==> src/rtl/sprite_fifo_pkg.sv <==
// sprite_fifo_pkg
//   Shared types and constants for the sprite pixel FIFO and its row aligner.
//   sprite_px_t       : one queued sprite pixel {color, attr} at default widths.
//   SPR_ATTR_PALETTE  : attribute bit selecting OBP0/OBP1.
//   SPR_ATTR_PRIORITY : attribute bit giving background priority over the sprite.
//   is_transparent()  : color index 0 is transparent.
package sprite_fifo_pkg;

    localparam int SPR_PIX_W         = 2;
    localparam int SPR_ATTR_W        = 2;
    localparam int SPR_ATTR_PALETTE  = 0;
    localparam int SPR_ATTR_PRIORITY = 1;

    // Widest color index the helper accepts; callers zero-extend into it.
    localparam int SPR_COLOR_MAX_W   = 8;

    typedef struct packed {
        logic [SPR_PIX_W-1:0]  color;
        logic [SPR_ATTR_W-1:0] attr;
    } sprite_px_t;

    function automatic logic is_transparent(input logic [SPR_COLOR_MAX_W-1:0] color);
        return color == '0;
    endfunction

endpackage

==> src/rtl/sprite_row_align.sv <==
// sprite_row_align
//   Combinational X-flip and left-edge clip of one fetched sprite row.
//   pixels_in  : ROW pixels, pixel i at [i*PIX_W +: PIX_W], pixel 0 leftmost.
//   flip_in    : mirror the row (pixel i -> ROW-1-i).
//   skip_in    : leading pixels dropped after the flip; >= ROW drops all.
//   pixels_out : aligned row, dropped pixels removed from the front, zero tail.
//   len_out    : number of surviving pixels, ROW - min(skip_in, ROW).
module sprite_row_align #(
    parameter int ROW    = 8,
    parameter int PIX_W  = 2,
    parameter int SKIP_W = $clog2(ROW) + 1
) (
    input  logic [ROW*PIX_W-1:0] pixels_in,
    input  logic                 flip_in,
    input  logic [SKIP_W-1:0]    skip_in,
    output logic [ROW*PIX_W-1:0] pixels_out,
    output logic [SKIP_W-1:0]    len_out
);

    logic [ROW*PIX_W-1:0] flipped;

    // NOTE: every variable written in always_comb gets a default first, so no
    // path through the block leaves it unassigned and infers a latch.
    always_comb begin
        flipped = pixels_in;
        if (flip_in) begin
            for (int i = 0; i < ROW; i++) begin
                flipped[i*PIX_W +: PIX_W] = pixels_in[(ROW-1-i)*PIX_W +: PIX_W];
            end
        end
    end

    // Pixel 0 sits in the LSBs, so dropping leading pixels is a right shift of
    // the flat vector; a shift of ROW or more pixels yields all zeros.
    assign pixels_out = flipped >> (32'(skip_in) * PIX_W);
    assign len_out    = (skip_in >= SKIP_W'(ROW)) ? '0 : SKIP_W'(ROW) - skip_in;

endmodule

==> src/rtl/sprite_mix_fifo.sv <==
// sprite_mix_fifo
//   Sprite pixel FIFO with DMG overlap merge. Whole aligned rows are merged
//   into the queue (earlier sprite wins unless transparent); the mixer pops
//   one pixel per T-cycle. DEPTH must be >= ROW so a row never overflows.
//   clk_in/rst_in      : clock, synchronous active-high reset.
//   tclk_in            : T-cycle enable for pop and push (not flush/reset).
//   flush_in           : clear all contents, suppress same-cycle pop/push.
//   row_*              : row offer from the sprite fetcher (valid/ready).
//   pop_in             : mixer pixel request.
//   pixel_out/attr_out : popped pixel, valid with the pixel_valid_out pulse.
//   occupancy_out      : queued pixel count; empty_out when zero.
module sprite_mix_fifo
    import sprite_fifo_pkg::*;
#(
    parameter int ROW    = 8,
    parameter int DEPTH  = 8,
    parameter int PIX_W  = 2,
    parameter int ATTR_W = 2
) (
    input  logic                       clk_in,
    input  logic                       rst_in,
    input  logic                       tclk_in,
    input  logic                       flush_in,
    input  logic                       row_valid_in,
    output logic                       row_ready_out,
    input  logic [ROW*PIX_W-1:0]       row_pixels_in,
    input  logic [ATTR_W-1:0]          row_attr_in,
    input  logic                       row_flip_in,
    input  logic [$clog2(ROW):0]       row_skip_in,
    input  logic                       pop_in,
    output logic [PIX_W-1:0]           pixel_out,
    output logic [ATTR_W-1:0]          attr_out,
    output logic                       pixel_valid_out,
    output logic [$clog2(DEPTH+1)-1:0] occupancy_out,
    output logic                       empty_out
);

    localparam int SKIP_W = $clog2(ROW) + 1;
    localparam int OCC_W  = $clog2(DEPTH + 1);

    logic [DEPTH-1:0][PIX_W-1:0]  color_q, color_d;
    logic [DEPTH-1:0][ATTR_W-1:0] attr_q,  attr_d;
    logic [OCC_W-1:0]             occ_q,   occ_d;
    logic                         empty_q, empty_d;
    logic [PIX_W-1:0]             pix_q,   pix_d;
    logic [ATTR_W-1:0]            pattr_q, pattr_d;
    logic                         valid_q, valid_d;

    logic [ROW-1:0][PIX_W-1:0]    al_pixels;
    logic [SKIP_W-1:0]            al_len;
    logic [OCC_W-1:0]             len_occ;
    logic [OCC_W-1:0]             occ_mid;   // count after any same-cycle pop
    logic                         do_push;
    logic                         do_pop;

    sprite_row_align #(
        .ROW    (ROW),
        .PIX_W  (PIX_W),
        .SKIP_W (SKIP_W)
    ) u_align (
        .pixels_in  (row_pixels_in),
        .flip_in    (row_flip_in),
        .skip_in    (row_skip_in),
        .pixels_out (al_pixels),
        .len_out    (al_len)
    );

    assign row_ready_out = !rst_in && !flush_in;
    assign do_push       = row_valid_in && row_ready_out && tclk_in;
    assign do_pop        = pop_in && !flush_in && tclk_in;
    // L <= ROW <= DEPTH, so the length always fits the occupancy width.
    assign len_occ       = OCC_W'(al_len);

    always_comb begin
        color_d = color_q;
        attr_d  = attr_q;
        pix_d   = pix_q;
        pattr_d = pattr_q;
        valid_d = 1'b0;
        occ_mid = occ_q;

        if (flush_in) begin
            color_d = '0;
            attr_d  = '0;
            occ_mid = '0;
        end else begin
            // Pop first: the merge below works on the already-shifted array,
            // so the popped pixel can never be touched by the incoming row.
            if (do_pop) begin
                valid_d = 1'b1;
                if (occ_q != '0) begin
                    pix_d   = color_q[0];
                    pattr_d = attr_q[0];
                    for (int i = 0; i < DEPTH - 1; i++) begin
                        color_d[i] = color_q[i+1];
                        attr_d[i]  = attr_q[i+1];
                    end
                    color_d[DEPTH-1] = '0;
                    attr_d[DEPTH-1]  = '0;
                    occ_mid          = occ_q - 1'b1;
                end else begin
                    // Underrun: a transparent pixel lets the mixer fall
                    // through to background.
                    pix_d   = '0;
                    pattr_d = '0;
                end
            end

            if (do_push) begin
                for (int j = 0; j < ROW; j++) begin
                    if (SKIP_W'(j) < al_len) begin
                        // Free slots take the new pixel; occupied slots keep
                        // the earlier sprite unless it is transparent there.
                        if ((OCC_W'(j) >= occ_mid) ||
                            (is_transparent(SPR_COLOR_MAX_W'(color_d[j])) &&
                             !is_transparent(SPR_COLOR_MAX_W'(al_pixels[j])))) begin
                            color_d[j] = al_pixels[j];
                            attr_d[j]  = row_attr_in;
                        end
                    end
                end
            end
        end

        occ_d   = (do_push && (len_occ > occ_mid)) ? len_occ : occ_mid;
        empty_d = (occ_d == '0);
    end

    // NOTE: state registers use non-blocking assignments so every flop samples
    // the values from before this edge, independent of statement order.
    always_ff @(posedge clk_in) begin
        if (rst_in) begin
            // NOTE: the slot array is reset as well: it is only DEPTH small
            // registers, and cleared slots are what a later merge compares
            // against, so their contents must never be X.
            color_q <= '0;
            attr_q  <= '0;
            occ_q   <= '0;
            empty_q <= 1'b1;
            pix_q   <= '0;
            pattr_q <= '0;
            valid_q <= 1'b0;
        end else begin
            color_q <= color_d;
            attr_q  <= attr_d;
            occ_q   <= occ_d;
            empty_q <= empty_d;
            pix_q   <= pix_d;
            pattr_q <= pattr_d;
            valid_q <= valid_d;
        end
    end

    assign pixel_out       = pix_q;
    assign attr_out        = pattr_q;
    assign pixel_valid_out = valid_q;
    assign occupancy_out   = occ_q;
    assign empty_out       = empty_q;

endmodule

==> config.mk <==
export PLATFORM = ihp-sg13g2
export DESIGN_NAME = sprite_mix_fifo
export DESIGN_NICKNAME = d
export VERILOG_FILES = /design/src/rtl/sprite_fifo_pkg.sv /design/src/rtl/sprite_row_align.sv /design/src/rtl/sprite_mix_fifo.sv
export SDC_FILE = /design/constraint.sdc
export NUM_CORES = 1
export LEC_CHECK = 0
export BUFFER_PORTS_ARGS = -buffer_cell sg13g2_buf_2
export CAP_MARGIN = 20
export CORE_ASPECT_RATIO = 0.5
export CORE_MARGIN = 20
export CORE_UTILIZATION = 55
export CTS_CLUSTER_DIAMETER = 60
export DETAILED_ROUTE_END_ITERATION = 10
export PLACE_DENSITY_LB_ADDON = 0.15
export REMOVE_ABC_BUFFERS = 1
export SYNTH_ARGS = -nofsm -noshare
export SYNTH_HDL_FRONTEND = slang
export SYNTH_SLANG_ARGS = --single-unit
==> constraint.sdc <==
create_clock -name clk_in -period 1.4 [get_ports clk_in]
set_input_delay 0.28 -clock clk_in [delete_from_list [all_inputs] [get_ports clk_in]]
set_output_delay 0.28 -clock clk_in [all_outputs]
set_load 0.01 [all_outputs]
==> impl_metrics.py, run 1 <==
metrics = {
    "status": {
        "status": "finished, violations left",
        "violations": "negative setup slack",
    },
    "routing": {
        "first_pass_iters": 4,
        "drt_first_iter_violations": 313,
        "metal3_length_mm": 7.31,
        "wl_metal2_mm": 7.81,
        "wl_per_cell_um": 25.2,
        "wirelength_mm": 16.0,
        "drtAntennaViolNets": 0,
        "wl_metal4_um": 919,
        "vias": 3944,
        "vias_per_cell": 6.20,
        "remaining_drc_errors": 0,
    },
    "timing": {
        "hold_viol": 0,
        "finalSetupTns_ns": -0.199,
        "tightest_slew_ns": 0.244,
        "drv_fanout": 0,
        "layout_min_cycle_time_ns": 1.44,
        "period_share_pct": 103,
        "clock.fmax_mhz": 695,
        "rsz0062_at_grt": "yes",
        "slew_violations": 0,
        "relSlewSlack_pct": 90.3,
        "setup_slack_ns": -0.0382,
        "setup_viol_count_final": 11,
        "skew_ns": 0.00890,
    },
    "critical_path": {
        "worst_r2r_endpoint": "attr_q[10]$_SDFF_PP0_",
        "reg2reg_from": "occupancy_out[3]$_SDFF_PP0_",
        "r2r_setup_slack_ns": -0.01,
        "crit_type": "in2reg",
        "crit_required_ns": 1.46,
        "crit_arrival_ns": 1.49,
        "cp_max_fo": 6,
        "ff2ff_path_depth": 8,
        "start_kind": "input port",
        "crit_path_end_kind": "flop",
    },
    "worst_hold_path": {
        "hold_path_depth": 2,
        "worstHoldEndpoint": "attr_out[0]$_SDFFE_PP0P_",
        "hold_class": "reg2reg",
        "min-delay-start": "attr_q[0]$_SDFF_PP0_",
    },
    "clocking": {
        "clkTransAtPathRegs_ns": 0.03,
        "cts_buffer_depth": 2,
        "cts-root-buf": "buf_8",
        "cts_tree": "done",
        "clock_sinks": 42,
        "cts_buffers": 9,
        "htreeDepth": 3,
        "clk_latency_ns": 0.18,
        "cts-hold-fix-buffers": 0,
    },
    "synthesis": {
        "synth_comb_area_leader": "simple AND/OR/NAND/NOR gates",
        "syn_inst": 420,
        "synth.top_cell.area_share_pct": 31.5,
        "yosys.area.top_type": "dfrbpq_1",
        "synth_simple_gate_area_share_pct": 21.6,
        "yosys-top-cells-area": "dfrbpq_1, mux2_1, mux4_1, o21ai_1, a21oi_1",
        "yosysWarnings": 1,
        "yosysUniqueCellTypes": 34,
        "syn_area_per_cell_sq_um": 15.6,
        "synthMuxAreaShare_pct": 21.2,
        "netlist_area_sq_um": 6530,
        "synth-compound-area-share_pct": 16.7,
        "seq_area_frac_synth_pct": 31.5,
        "synth-xor-area-share_pct": 0.222,
        "ys_ff_latch": 42,
    },
    "run": {
        "maxCapViolations": 0,
    },
    "power": {
        "p_leak_nw": 214,
        "ir_drop_uv": 5570,
        "power.total_mw": 2.94,
        "powerDensity_nw_per_um2": 346,
    },
    "global_route": {
        "antenna_found_initial": 0,
        "grt.total_usage_pct": 9.06,
        "grt_max_degree": 9,
        "grt_overflow_total": 0,
        "grt_pass1_wl_mm": 24.1,
        "grt_pass1_vias": 3774,
    },
    "die": {
        "initial_core_util_pct": 59.2,
        "tapCellCount": 0,
        "fp.dieArea_sq_um": 22700,
        "ioPinCount": 40,
        "rows": 19,
        "core_sq_um": 11000,
        "die_w_um": 194,
        "die_y_um": 117,
    },
    "layout": {
        "finalNetCount": 661,
        "syn_to_final_growth_pct": 30.2,
        "drive_gt1_share_pct": 18.4,
        "final_core_utilization_pct": 77.1,
        "antenna_cells": 0,
    },
    "place": {
        "dp.final_hpwl_mm": 12.7,
        "io_buffers": 39,
        "place_congestion": 0.539,
    },
}
## state kept, by name, indices dropped and copies added, names as in the netlist
register / count
attr_out: 2
attr_q: 16
color_q: 16
empty_out: 1
occupancy_out: 4
pixel_out: 2
pixel_valid_out: 1
## metrics by stage
| step | area [sq um] | worst slack [ns] | instances | hold slack (ns) |
|---|---|---|---|---|
| floorplan | 6330 | -1.45 | 422 | 0.281 |
| global placement | 7850 | -0.176 | 599 | 0.304 |
| detailed placement | 7850 | -0.224 | 599 | 0.298 |
| CTS | 8160 | -0.0191 | 620 | 0.304 |
| global route | 8500 | -0.0640 | 636 | 0.301 |
| finish | 8500 | -0.0382 | 636 | 0.307 |
## cells by family (layout without fill, tap and decap cells)
group / count (synthesis) / after routing
compound gates: 107 / 107
xor+xnor: 1 / 1
buf+inv: 50 / 225
flops: 42 / 42
mux: 61 / 61
other cells: 1 / 42
simple gates: 158 / 158
## where the power goes
group	total [mW]	switching (mW)	internal [mW]
Clock	0.824	0.338	0.485
Sequential	1.64	0.00417	1.63
Combinational	0.482	0.246	0.236
## repair_timing
action	4_1_cts	5_1_grt
setup buffers	6	17
pin swaps	4	26
gates resized for setup	4	35
endpoints found under the setup margin	10	34
## worst max-delay path: stages
cell and delay (ns):
buf_4 0.09, xnor2_1 0.12, mux2_1 0.22, a221oi_1 0.25, buf_1 0.13, nor2b_2 0.11, a21o_2 0.14, mux2_1 0.16
## layout by cell type, fill, tap and decap left out, drive strengths merged
cell type and n:
or4 2, nand2 28, nor2b 20, buf 208, a21oi 36, mux4 14, a21o 10, nand3 11
nand4 3, nor3 13, a22oi 15, inv 17, nand2b 11, dfrbpq 42, xnor2 1, and2 9
a221oi 9, nor2 37, nor4 7, or3 3, nand3b 6, tiehi 42, o21ai 37, mux2 47
and3 2, or2 6
## how the worst max path moves through the flow
stage,to,cells past startpoint,start,slack [ns]
after floorplan,color_q[1]$_SDFF_PP0_,5,flush_in,-1.45
after global placement,attr_q[0]$_SDFF_PP0_,9,row_flip_in,-0.18
after detailed placement,attr_q[7]$_SDFF_PP0_,7,row_flip_in,-0.22
after CTS,color_q[9]$_SDFF_PP0_,10,row_flip_in,-0.02
after global routing,attr_q[10]$_SDFF_PP0_,8,occupancy_out[3]$_SDFF_PP0_,-0.06
final,attr_q[6]$_SDFF_PP0_,8,row_skip_in[0],-0.04
## routing by layer
metal   GRT usage (%)  vias to the layer above  share of wire [%]
Metal2           21.1                     1785                 49
Metal3           15.6                      199                 46
Metal5              0                        -              0.012
Metal1              -                     1958                  -
Metal4         0.0779                        2                5.7
## final cells by class
cell class / instances / area (sq um)
repair buffers: 199 / 1830
flip-flops and latches: 42 / 2060
clock inverters: 6 / 32.7
fillers: 489 / 2530
multi-input cells: 327 / 3990
tie cells: 42 / 305
clock buffers: 9 / 212
inverters: 11 / 65.3
## synthesized netlist by cell type (all sizes together)
library cell  instances
inv                  11
tiehi                 1
buf                  39
nand3b                6
nand4                 3
nand2                28
xnor2                 1
or3                   3
mux4                 14
nor3                 13
dfrbpq               42
or2                   6
nor2b                20
nor4                  7
a22oi                15
nand2b               11
nand3                11
mux2                 47
and2                  9
a221oi                9
o21ai                37
a21oi                36
or4                   2
a21o                 10
and3                  2
nor2                 37
(Power assumes the default switching activity.)
==> run 2: changes to the inputs <==
--- a/config.mk
+++ b/config.mk
@@ -7,3 +7,2 @@
 export LEC_CHECK = 0
-export BUFFER_PORTS_ARGS = -buffer_cell sg13g2_buf_2
 export CAP_MARGIN = 20
@@ -11,5 +10,7 @@
 export CORE_MARGIN = 20
-export CORE_UTILIZATION = 55
+export CORE_UTILIZATION = 56
 export CTS_CLUSTER_DIAMETER = 60
 export DETAILED_ROUTE_END_ITERATION = 10
+export DONT_BUFFER_PORTS = 1
+export GPL_ROUTABILITY_DRIVEN = 0
 export PLACE_DENSITY_LB_ADDON = 0.15
==> constraint.sdc (replaced) <==
create_clock -name clk_in -period 1.4 [get_ports clk_in]
set_input_delay 0.07 -clock clk_in [delete_from_list [all_inputs] [get_ports clk_in]]
set_output_delay 0.07 -clock clk_in [all_outputs]
set_load 0.01 [all_outputs]
==> impl_metrics.py, run 2 (synthesis gave the netlist of run 1 again) <==
metrics = {
    "place": {
        "dp.final_hpwl_mm": 10.4,
        "post-place-ws_ns": -0.0226,
        "io_buffers": 0,
        "dp_cells": 466,
    },
    "timing": {
        "finalSetupTns_ns": 0,
        "skew_ns": 0.00542,
        "drv_fanout": 0,
        "setup_viol_count_final": 0,
        "holdWs_ns": 0.0193,
        "tightest_slew_ns": 0.308,
        "layout_min_cycle_time_ns": 1.32,
        "relSlewSlack_pct": 87.7,
        "period_share_pct": 94.5,
        "slew_violations": 0,
        "setup_slack_ns": 0.0776,
        "hold_viol": 0,
        "clock.fmax_mhz": 756,
    },
    "layout": {
        "layout_common_cells": "mux2_1, tiehi, dfrbpq_1, o21ai_1, a21oi_1",
        "drive_gt1_share_pct": 7.22,
        "syn_to_final_growth_pct": 7.92,
        "final_core_utilization_pct": 64.5,
        "finalNetCount": 510,
        "antenna_cells": 0,
        "final_cell_count_no_fill": 485,
        "layout_commonest_cell": "mux2_1",
    },
    "die": {
        "rows": 19,
        "core_sq_um": 10900,
        "ioPinCount": 40,
        "fp.dieArea_sq_um": 22400,
        "die_w_um": 193,
        "die_y_um": 116,
        "initial_core_util_pct": 59.8,
        "tapCellCount": 0,
    },
    "status": {
        "status": "finished, final reports clean",
    },
    "critical_path": {
        "r2r_setup_slack_ns": 0.08,
        "cp_max_fo": 6,
        "crit_type": "reg2reg",
        "crit_required_ns": 1.46,
        "crit_path_end_kind": "flop",
        "worst_r2r_endpoint": "occupancy_out[1]$_SDFF_PP0_",
        "reg2reg_from": "occupancy_out[2]$_SDFF_PP0_",
        "startpoint": "occupancy_out[2]$_SDFF_PP0_",
        "start_kind": "flop",
        "ff2ff_path_depth": 7,
        "crit_arrival_ns": 1.38,
    },
    "routing": {
        "drtAntennaViolNets": 0,
        "wirelength_mm": 13.4,
        "remaining_drc_errors": 0,
        "vias_per_cell": 6.85,
        "wl_per_cell_um": 27.7,
        "drt_first_iter_violations": 239,
        "vias": 3323,
        "first_pass_iters": 4,
    },
    "clocking": {
        "clkTransAtPathRegs_ns": 0.03,
        "cts-root-buf": "buf_8",
        "cts_buffer_depth": 2,
        "clock_sinks": 42,
        "cts_buffers": 9,
        "htreeDepth": 3,
        "cts_tree": "done",
        "clk_latency_ns": 0.18,
    },
    "power": {
        "p_leak_nw": 279,
        "ir_drop_uv": 5980,
        "powerDensity_nw_per_um2": 389,
    },
    "worst_hold_path": {
        "hold_class": "in2reg",
        "hold_path_depth": 2,
        "worstHoldEndpoint": "attr_q[8]$_SDFF_PP0_",
        "min-delay-start": "row_attr_in[0]",
    },
    "global_route": {
        "grt_overflow_total": 0,
        "grt_pass1_vias": 3230,
        "grt_pass1_wl_mm": 21.0,
        "antenna_found_initial": 0,
        "grt.total_usage_pct": 8.07,
        "grt_max_degree": 25,
    },
    "run": {
        "maxCapViolations": 0,
    },
}
[run 2: changes by cell type in the layout (fill, tap and decap cells not counted), moves of 4 or more]
cell	delta
a21oi_1	+5
a21oi_2	-5
buf_1	-82
buf_2	-53
buf_4	-13
buf_8	-4
[run 2: critical path, stage by stage (launching register included)]
cell and delay [ns]:
dfrbpq_2 0.23, buf_2 0.14, inv_1 0.07, nor4_1 0.24, nor4_2 0.10, o21ai_1 0.12, buf_2 0.14, mux2_1 0.17
[run 2: how the worst max path moves through the flow]
| stage | slack (ns) | end | depth (start not counted) |
|---|---|---|---|
| floorplan | -1.27 | color_q[10]$_SDFF_PP0_ | 6 |
| global placement | 0.05 | attr_q[0]$_SDFF_PP0_ | 8 |
| detailed placement | -0.02 | occupancy_out[1]$_SDFF_PP0_ | 6 |
| CTS | 0.02 | attr_q[10]$_SDFF_PP0_ | 8 |
| global route | -0.006 | color_q[12]$_SDFF_PP0_ | 8 |
| finish | 0.08 | occupancy_out[1]$_SDFF_PP0_ | 7 |
[run 2: power breakdown]
part           switching (mW)  internal (mW)  total (mW)
Clock                   0.330          0.485       0.815
Sequential            0.00457           1.63        1.64
Combinational           0.148          0.141       0.289
[run 2: cell type report]
type	count	area, sq um
clock buffers	9	212
fillers	556	3880
clock inverters	6	32.7
tie cells	42	305
flip-flops and latches	42	2060
inverters	11	65.3
multi-input cells	327	3940
repair buffers	48	430
[run 2: routing by layer]
layer   share of wire (%)  global-route usage, %  wire length [um]
Metal2                 45                   17.6              5990
Metal3                 50                   14.7              6760
Metal4                5.1                  0.237               681
Metal5              0.030                      0                 4
[run 2: repair_timing]
| item | 4_1_cts | 5_1_grt |
|---|---|---|
| hold endpoints to repair | 7 | 1 |
| pin swaps | 1 | 1 |
| setup buffers | 1 | 0 |
| resized for setup | 2 | 13 |
| hold buffers | 2 | 1 |
| setup endpoints to repair | 5 | 39 |
[run 2: metrics by stage]
stage / power, mW / area, sq um
3_5_place_dp: 1.92 / 6690
6_report: 2.74 / 7050
4_1_cts: 2.75 / 6980
5_1_grt: 2.82 / 7050
3_3_place_gp: 1.92 / 6690
2_1_floorplan: 1.86 / 6330
